`src/rtl/cpu_pkg.sv`:
```
// Shared definitions for the multi-cycle CPU sequencer and datapath:
// opcode values, instruction-word field layout and the sequencer state type.
package cpu_pkg;

    localparam int unsigned INSTR_W = 32;
    localparam int unsigned OP_W    = 4;
    localparam int unsigned REG_W   = 6;
    localparam int unsigned IMM_W   = 9;

    // Instruction field bit positions (LSB of each field)
    localparam int unsigned RI_BIT  = 31;
    localparam int unsigned RS_LSB  = 25;
    localparam int unsigned RD_LSB  = 19;
    localparam int unsigned OP_LSB  = 15;
    localparam int unsigned RT_LSB  = 9;
    localparam int unsigned IMM_LSB = 0;

    localparam logic [OP_W-1:0] OP_LOAD  = 4'b0100;
    localparam logic [OP_W-1:0] OP_STORE = 4'b0110;
    localparam logic [OP_W-1:0] OP_NOP   = 4'b1111;

    typedef enum logic [2:0] {
        S_IDLE   = 3'd0,
        S_FETCH  = 3'd1,
        S_DECODE = 3'd2,
        S_EXEC   = 3'd3,
        S_MEM    = 3'd4,
        S_WB     = 3'd5
    } seq_state_t;

endpackage

```
`src/rtl/instr_fields.sv`:
```
// Combinational split of a 32-bit instruction word into its fields.
// Ports: ir_i (instruction word) -> ri_o (immediate select), rs_o, rd_o,
//        op_o, rt_o, imm_o.
module instr_fields
    import cpu_pkg::*;
(
    input  logic [INSTR_W-1:0] ir_i,
    output logic               ri_o,
    output logic [REG_W-1:0]   rs_o,
    output logic [REG_W-1:0]   rd_o,
    output logic [OP_W-1:0]    op_o,
    output logic [REG_W-1:0]   rt_o,
    output logic [IMM_W-1:0]   imm_o
);

    assign ri_o  = ir_i[RI_BIT];
    assign rs_o  = ir_i[RS_LSB  +: REG_W];
    assign rd_o  = ir_i[RD_LSB  +: REG_W];
    assign op_o  = ir_i[OP_LSB  +: OP_W];
    assign rt_o  = ir_i[RT_LSB  +: REG_W];
    assign imm_o = ir_i[IMM_LSB +: IMM_W];

endmodule

```
`src/rtl/cpu_sequencer.sv`:
```
// Multi-cycle instruction sequencer: fetch over an imem handshake, then
// decode / execute / memory / write-back, tolerating variable-latency memories.
// Ports:
//   clk, rst_n                  clock, async active-low reset
//   run                         level enable, sampled in IDLE and at retire
//   imem_req/addr/ack/data      instruction fetch handshake
//   dmem_req/we/ack             data-memory handshake
//   alu_op, src_sel, wb_sel     datapath controls decoded from IR
//   rf_we                       one-cycle register-file write strobe
//   rs, rd, rt, imm             IR fields
//   busy                        sequencer not idle
//   instr_count                 saturating retired-instruction counter
module cpu_sequencer
    import cpu_pkg::*;
#(
    parameter int unsigned PC_W  = 8,
    parameter int unsigned CNT_W = 16
) (
    input  logic               clk,
    input  logic               rst_n,
    input  logic               run,
    output logic               imem_req,
    output logic [PC_W-1:0]    imem_addr,
    input  logic               imem_ack,
    input  logic [INSTR_W-1:0] imem_data,
    output logic               dmem_req,
    output logic               dmem_we,
    input  logic               dmem_ack,
    output logic [OP_W-1:0]    alu_op,
    output logic               src_sel,
    output logic               wb_sel,
    output logic               rf_we,
    output logic [REG_W-1:0]   rs,
    output logic [REG_W-1:0]   rd,
    output logic [REG_W-1:0]   rt,
    output logic [IMM_W-1:0]   imm,
    output logic               busy,
    output logic [CNT_W-1:0]   instr_count
);

    seq_state_t         state_q, state_d;
    logic [PC_W-1:0]    pc_q, pc_d;
    logic [INSTR_W-1:0] ir_q, ir_d;
    logic [CNT_W-1:0]   cnt_q, cnt_d;

    // Strobes are flops loaded from the next state, so they are a pure
    // function of the current state with no combinational path from inputs.
    logic imem_req_q, imem_req_d;
    logic dmem_req_q, dmem_req_d;
    logic dmem_we_q,  dmem_we_d;
    logic rf_we_q,    rf_we_d;
    logic busy_q,     busy_d;

    logic            retire;
    logic            ri;
    logic [OP_W-1:0] op;

    // Field split of the held instruction
    instr_fields u_fields (
        .ir_i  (ir_q),
        .ri_o  (ri),
        .rs_o  (rs),
        .rd_o  (rd),
        .op_o  (op),
        .rt_o  (rt),
        .imm_o (imm)
    );

    // Next-state, retire bookkeeping and next strobe values
    always_comb begin
        state_d = state_q;
        pc_d    = pc_q;
        ir_d    = ir_q;
        cnt_d   = cnt_q;
        retire  = 1'b0;

        case (state_q)
            S_IDLE: begin
                if (run) state_d = S_FETCH;
            end
            S_FETCH: begin
                if (imem_ack) begin
                    ir_d    = imem_data;
                    state_d = S_DECODE;
                end
            end
            S_DECODE: state_d = S_EXEC;
            S_EXEC: begin
                if (op == OP_LOAD || op == OP_STORE) state_d = S_MEM;
                else if (op == OP_NOP)               retire  = 1'b1;
                else                                 state_d = S_WB;
            end
            S_MEM: begin
                if (dmem_ack) begin
                    if (op == OP_LOAD) state_d = S_WB;
                    else               retire  = 1'b1;
                end
            end
            S_WB:    retire  = 1'b1;
            default: state_d = S_IDLE;
        endcase

        // Retire: advance pc (wraps naturally), bump saturating count, and
        // re-sample run to decide between the next fetch and idle.
        if (retire) begin
            pc_d = pc_q + PC_W'(1);
            if (cnt_q != {CNT_W{1'b1}}) cnt_d = cnt_q + CNT_W'(1);
            state_d = run ? S_FETCH : S_IDLE;
        end

        imem_req_d = (state_d == S_FETCH);
        dmem_req_d = (state_d == S_MEM);
        // IR cannot change between EXEC and MEM, so ir_q's opcode is valid here
        dmem_we_d  = (state_d == S_MEM) && (op == OP_STORE);
        rf_we_d    = (state_d == S_WB);
        busy_d     = (state_d != S_IDLE);
    end

    // State, architectural registers and registered strobes
    always_ff @(posedge clk or negedge rst_n) begin
        if (!rst_n) begin
            state_q    <= S_IDLE;
            pc_q       <= '0;
            ir_q       <= '0;
            cnt_q      <= '0;
            imem_req_q <= 1'b0;
            dmem_req_q <= 1'b0;
            dmem_we_q  <= 1'b0;
            rf_we_q    <= 1'b0;
            busy_q     <= 1'b0;
        end else begin
            state_q    <= state_d;
            pc_q       <= pc_d;
            ir_q       <= ir_d;
            cnt_q      <= cnt_d;
            imem_req_q <= imem_req_d;
            dmem_req_q <= dmem_req_d;
            dmem_we_q  <= dmem_we_d;
            rf_we_q    <= rf_we_d;
            busy_q     <= busy_d;
        end
    end

    assign imem_req    = imem_req_q;
    assign dmem_req    = dmem_req_q;
    assign dmem_we     = dmem_we_q;
    assign rf_we       = rf_we_q;
    assign busy        = busy_q;
    assign imem_addr   = pc_q;
    assign instr_count = cnt_q;
    assign alu_op      = op;
    assign src_sel     = ri;
    assign wb_sel      = (op != OP_LOAD);

endmodule

```
`config.mk`:
```
export PLATFORM = ihp-sg13g2
export DESIGN_NAME = cpu_sequencer
export DESIGN_NICKNAME = d
export VERILOG_FILES = /design/src/rtl/cpu_pkg.sv /design/src/rtl/instr_fields.sv /design/src/rtl/cpu_sequencer.sv
export SDC_FILE = /design/constraint.sdc
export NUM_CORES = 1
export LEC_CHECK = 0
export BUFFER_PORTS_ARGS = -buffer_cell sg13g2_buf_4
export CORE_ASPECT_RATIO = 1.25
export CORE_UTILIZATION = 29
export DETAILED_ROUTE_END_ITERATION = 6
export PLACE_DENSITY = 0.51
export SYNTH_ARGS = -nofsm -noshare
export SYNTH_HDL_FRONTEND = slang
export SYNTH_HIERARCHICAL = 1
export SYNTH_SLANG_ARGS = --single-unit
export TNS_END_PERCENT = 10
```
`constraint.sdc`:
```
create_clock -name clk -period 2.52 [get_ports clk]
set_input_delay 0.504 -clock clk [delete_from_list [all_inputs] [get_ports clk]]
set_output_delay 0.504 -clock clk [all_outputs]
set_load 0.02 [all_outputs]
```
==> results of run 1 <==
-- worst max-delay path, stage by stage (launching register included) --
cell	delay [ps]
dfrbpq_1	260
nand4_1	200
o21ai_1	200
nor2_1	170
buf_1	190
nor4_1	210
mux2_1	200
-- cell families after synthesis --
logic type | Yosys count | synth area share
simple gates | 66 | 0.1255
flops | 64 | 0.6025
buf+inv | 51 | 0.07218
xor+xnor | 16 | 0.04463
mux | 35 | 0.1220
compound gates | 18 | 0.03312
-- Yosys cell counts, types with 5 or more instances --
library cell / n
dfrbpq_1: 64
buf_1: 37
mux2_1: 35
a21oi_1: 11
inv_1: 11
nand2_1: 9
nand3_1: 9
xnor2_1: 9
nor4_1: 8
nand4_1: 7
xor2_1: 7
nor2_1: 5
nor2b_1: 5
-- state kept, by name, indices dropped and copies added, names as in the netlist --
register	count
state_q	3
dmem_we	1
rf_we	1
dmem_req	1
instr_count	16
imem_addr	8
busy	1
ir_q	32
imem_req	1
-- final timing paths --
check / startpoint / endpoint / slack (ps)
max reg2reg: ir_q[17] / instr_count[14] / 960
max in group asynchronous: rst_n / instr_count[3] / 1540
max: ir_q[17] / instr_count[14] / 960
min in group asynchronous: rst_n / instr_count[14] / 440
min: imem_addr[7] / imem_addr[7] / 280
min reg2reg: imem_addr[7] / imem_addr[7] / 280
-- layer usage --
layer | up-vias | global-route usage
Metal1 | 1069 | -
Metal2 | 868 | 0.1255
Metal3 | 10 | 0.07619
Metal4 | 0 | 0
Metal5 | - | 0
-- power groups by stage --
stage	clock network, mW	registers, mW	logic, mW
final	1.30	2.09	1.21
after CTS	1.32	2.10	1.24
after global placement	0	2.11	1.23
after floorplan	0	2.08	0.754
after global routing	1.37	2.13	1.31
after detailed placement	0	2.11	1.24
-- through the flow --
step,hold WS [ps],util
after floorplan,274.9,-
after global placement,272.3,0.3652
after detailed placement,276.7,0.3652
after CTS,283.3,0.4077
after global routing,304.4,0.4077
final,280.6,0.4077
-- layout make-up --
| cell class | instances | area, um2 | area share |
|---|---|---|---|
| Sequential cell | 64 | 3135 | 0.4365 |
| Multi-Input combinational cell | 135 | 1693 | 0.2357 |
| Timing Repair Buffer | 115 | 1546 | 0.2152 |
| Clock buffer | 17 | 749.3 | 0.1043 |
| Inverter | 11 | 59.88 | 0.008335 |
==> reports/metrics.yaml, run 1 <==
synthesis:
  yosys_warnings: 4
  synth.largest_area_cell: "dfrbpq_1"
  synth_top_area_share: 0.6025
  synthCells: 250
  synth.area.top_cells: "dfrbpq_1 (60%), mux2_1 (12%), buf_1 (5.2%)"
  syn_nets: 287
  ys_ff_latch: 64
  ys_types: 29
  synthFlopType: "dfrbpq_1"
  syn-mean-instance-area_um2: 20.81
  synth_area_um2: 5204
  yosysSeqAreaShare: 0.6025
placement:
  port_buffers: 98
  gp_congestion: 0.4831
  dp_hpwl_mm: 7.776
  place_worst_setup_slack_ps: 831.4
  place_inst: 325
  place_area_um2: 6434
pwr:
  p_switching_mw: 1.077
  clockPowerShare: 0.283
  intPower_mw: 3.525
  irDropWorstVdd_mv: 4.455
  swShare: 0.2340
  finalPower_mw: 4.603
  combPwrFrac: 0.263
  power_leakage_nw: 717.0
  seq_power_share: 0.454
  pwr_density_cell_nw_per_um2: 640.8
routing:
  final_antenna_net_count: 0
  first_pass_iters: 4
  top_layer_used: "Metal4"
  vias: 1947
  drc_errors: 0
  routed-wl-metal3_mm: 4.299
  totalWireLength_mm: 9.876
  wl_per_cell_um: 28.88
  routedLengthmetal2_mm: 5.522
  drtIter0Drc: 66
  wl_metal4_um: 55
  via_per_inst: 5.693
timing:
  relSlewSlack: 0.8400
  min_period_ps: 1556
  period_share: 0.6174
  max_freq_mhz: 642.8
  hold_violations: 0
  layout_setup_ws_ps: 964.2
  setup-violations-final: 0
  finalSetupTns_ps: 0
  skew_ps: 3.167
  drv_slew: 0
  worstMarginPinSlew_ps: 401.3
  drv_fanout: 1
  grt_setup_unrepaired: "false"
final_layout:
  antenna_cells: 0
  layout.nets: 381
  fin_cells: 342
  final_common_cell: "buf_4"
  nFillCells: 1055
  drive_above_1_share: 0.3392
  design_area_um2: 7183
  mostFrequentLayoutCells: "buf_4 (98), dfrbpq_1 (64), mux2_1 (35)"
  synthToLayoutAreaGrowth_pct: 38.04
global_route:
  grt_pass1_vias: 2166
  grt_pass1_wl_mm: 15.15
  grt_start_max_net_pins: 17
  grt_usage: 0.04903
  antenna_found_initial: 0
  grt_overflow: 0
clock_network:
  clock_sinks: 64
  clk_path_buf_depth: 2
  post_cts_resized: 0
  cts_buffers: 17
  root_buffer: "buf_8"
  cts_tree: "built"
  clk_pin_slew_ps: 30
  htreeDepth: 4
  clk_latency_ps: 290
  cts_setup_buffers: 0
  holdBufCountCts: 0
worst_setup_path:
  reg2regPathDepth: 6
  cp-end-kind: "flop"
  cp_max_fo: 8
  cp.arrival_ps: 1720
  critPathLaunchType: "flop"
  crit_type: "reg2reg"
  required_ps: 2690
floorplan:
  ios: 99
  die_height_um: 184.8
  die-area_um2: 28600
  initial_utilization: 0.2953
  rows: 39
  die_w_um: 154.8
  taps: 0
  coreArea_um2: 17620
min_path:
  min_path_type: "reg2reg"
  min_path_cells: 1
run_status:
  violations: "fanout limit"
  status: "finished, violations left"
job:
  max_cap_viol_count: 0
Note: power is estimated with default switching activity, not from simulation.
==> run 2: changes to the inputs <==
--- a/config.mk
+++ b/config.mk
@@ -9,7 +9,7 @@
 export CORE_ASPECT_RATIO = 1.25
 export CORE_UTILIZATION = 29
 export DETAILED_ROUTE_END_ITERATION = 6
-export PLACE_DENSITY = 0.51
+export PLACE_DENSITY = 0.53
 export SYNTH_ARGS = -nofsm -noshare
 export SYNTH_HDL_FRONTEND = slang
 export SYNTH_HIERARCHICAL = 1
==> constraint.sdc (replaced) <==
create_clock -name clk -period 1.4 [get_ports clk]
set_input_delay 0.28 -clock clk [delete_from_list [all_inputs] [get_ports clk]]
set_output_delay 0.28 -clock clk [all_outputs]
set_load 0.02 [all_outputs]
==> run 2 against run 1 <==
Net effect:
- the flow still finishes with violations (fanout limit)
- via count up 2.7%
- critical path depth up 1
- wire length up 5.9%
- cell area up 2.2%
- non-clock buffer count up 16
- cell count up 4.7%
- clock-buffer cell count unchanged
- sequential share of layout area down 0.94 points
- global-route usage up 0.36 points
- clock skew up 5.0 ps
- largest cell class unchanged
==> reports/metrics.yaml, run 2 (synthesis results as in run 1) <==
min_path:
  hold_start: "imem_data[4]"
  hold_end: "ir_q[4]"
  min_path_type: "in2reg"
  min_path_cells: 2
global_route:
  grt_pass1_wl_mm: 16.14
  grt_pass1_vias: 2262
  grt_start_max_net_pins: 17
  antenna_found_initial: 0
  grt_usage: 0.05258
  grt_overflow: 0
timing:
  skew_ps: 8.144
  drv_slew: 0
  relSlewSlack: 0.9030
  min_period_ps: 1269
  period_share: 0.9067
  grt_setup_unrepaired: "true"
  hold_violations: 0
  max_freq_mhz: 787.8
  whs_ps: 180.7
  setup-violations-final: 0
  drv_fanout: 1
  worstMarginPinSlew_ps: 243.3
final_layout:
  largest_reg_flops: 32
  final_common_cell: "buf_4"
  drive_above_1_share: 0.3520
  synthToLayoutAreaGrowth_pct: 41.07
  antenna_cells: 0
  fin_cells: 358
  mostFrequentLayoutCells: "buf_4 (98), dfrbpq_1 (64), mux2_1 (35)"
  layout.nets: 397
  design_area_um2: 7341
  nFillCells: 1054
  regMostFlops: "ir_q"
worst_setup_path:
  r2r_start: "ir_q[15]"
  r2r-end: "instr_count[6]"
  crit_type: "reg2reg"
  reg2regPathDepth: 7
  required_ps: 1570
  cp_max_fo: 8
  cp-end-kind: "flop"
  critPathLaunchType: "flop"
  cp.arrival_ps: 1440
  ff2ff_setup_slack_ps: 130
  crit_start: "ir_q[15]"
pwr:
  pwr_density_cell_nw_per_um2: 1144
  power_leakage_nw: 706.9
  irDropWorstVdd_mv: 11.63
  finalPower_mw: 8.396
floorplan:
  rows: 39
  coreArea_um2: 17620
  taps: 0
  ios: 99
  initial_utilization: 0.2953
  die_height_um: 184.8
  die-area_um2: 28600
  die_w_um: 154.8
routing:
  first_pass_iters: 4
  via_per_inst: 5.587
  totalWireLength_mm: 10.46
  vias: 2000
  final_antenna_net_count: 0
  wl_per_cell_um: 29.22
  drc_errors: 0
  drtIter0Drc: 90
run_status:
  status: "finished, violations left"
  violations: "fanout limit"
placement:
  place_area_um2: 6572
  place_inst: 340
  gp_congestion: 0.5125
  port_buffers: 98
  dp_hpwl_mm: 8.246
clock_network:
  cts_buffers: 17
  clk_latency_ps: 290
  root_buffer: "buf_8"
  clk_pin_slew_ps: 30
  htreeDepth: 4
  clk_path_buf_depth: 2
  clock_sinks: 64
  cts_tree: "built"
job:
  max_cap_viol_count: 0
[run 2: changes by cell type in the layout (fill, tap and decap cells not counted)]
cell	before	now
nor4_2	1	2
buf_1	17	24
buf_8	1	2
nor4_1	8	7
buf_2	0	8
[run 2: area by class of cell]
class	instances	area, um2	area share
Clock buffer	17	749.3	0.1021
Inverter	11	59.88	0.008156
Multi-Input combinational cell	135	1704	0.2321
Sequential cell	64	3135	0.4271
Timing Repair Buffer	131	1693	0.2306
[run 2: layer usage]
| layer | vias up | routed length, um | track usage |
|---|---|---|---|
| Metal1 | 1104 | - | - |
| Metal2 | 882 | 5904 | 0.1380 |
| Metal3 | 14 | 4483 | 0.07913 |
| Metal4 | 0 | 73 | 0 |
| Metal5 | - | 0 | 0 |
[run 2: through the flow]
stage                     setup WS (ps)  utilization  TNS (ps)
after floorplan                   128.1            -         0
after global placement            73.03       0.3730         0
after detailed placement          53.52       0.3730         0
after CTS                         40.74       0.4155         0
after global routing             -16.91       0.4166    -49.28
final                             130.6       0.4166         0
[run 2: worst max path at each step]
stage	end	slack [ps]	depth (start not counted)
finish	instr_count[6]	130	7
detailed placement	instr_count[9]	50	6
CTS	instr_count[9]	40	6
floorplan	instr_count[12]	130	7
global route	imem_addr[3]	-20	7
global placement	ir_q[22]	70	6
[run 2: power by group]
part / switching (mW) / total [mW] / internal, mW
clock: 0.652 / 2.36 / 1.71
sequential: 0.292 / 3.72 / 3.43
combinational: 1.05 / 2.32 / 1.27
total: 2.00 / 8.40 / 6.40
[run 2: repair_timing]
item,CTS,global route
setup endpoints to repair,0,12
setup buffers,0,1
resized for setup,0,2
hold buffers,0,0
[run 2: worst max-delay path, stage by stage, from the launching register on]
cell and delay (ps):
dfrbpq_1 220, nand4_1 170, o21ai_1 160, buf_1 110, or2_1 160, buf_1 150
nand3_1 100, a21oi_1 80
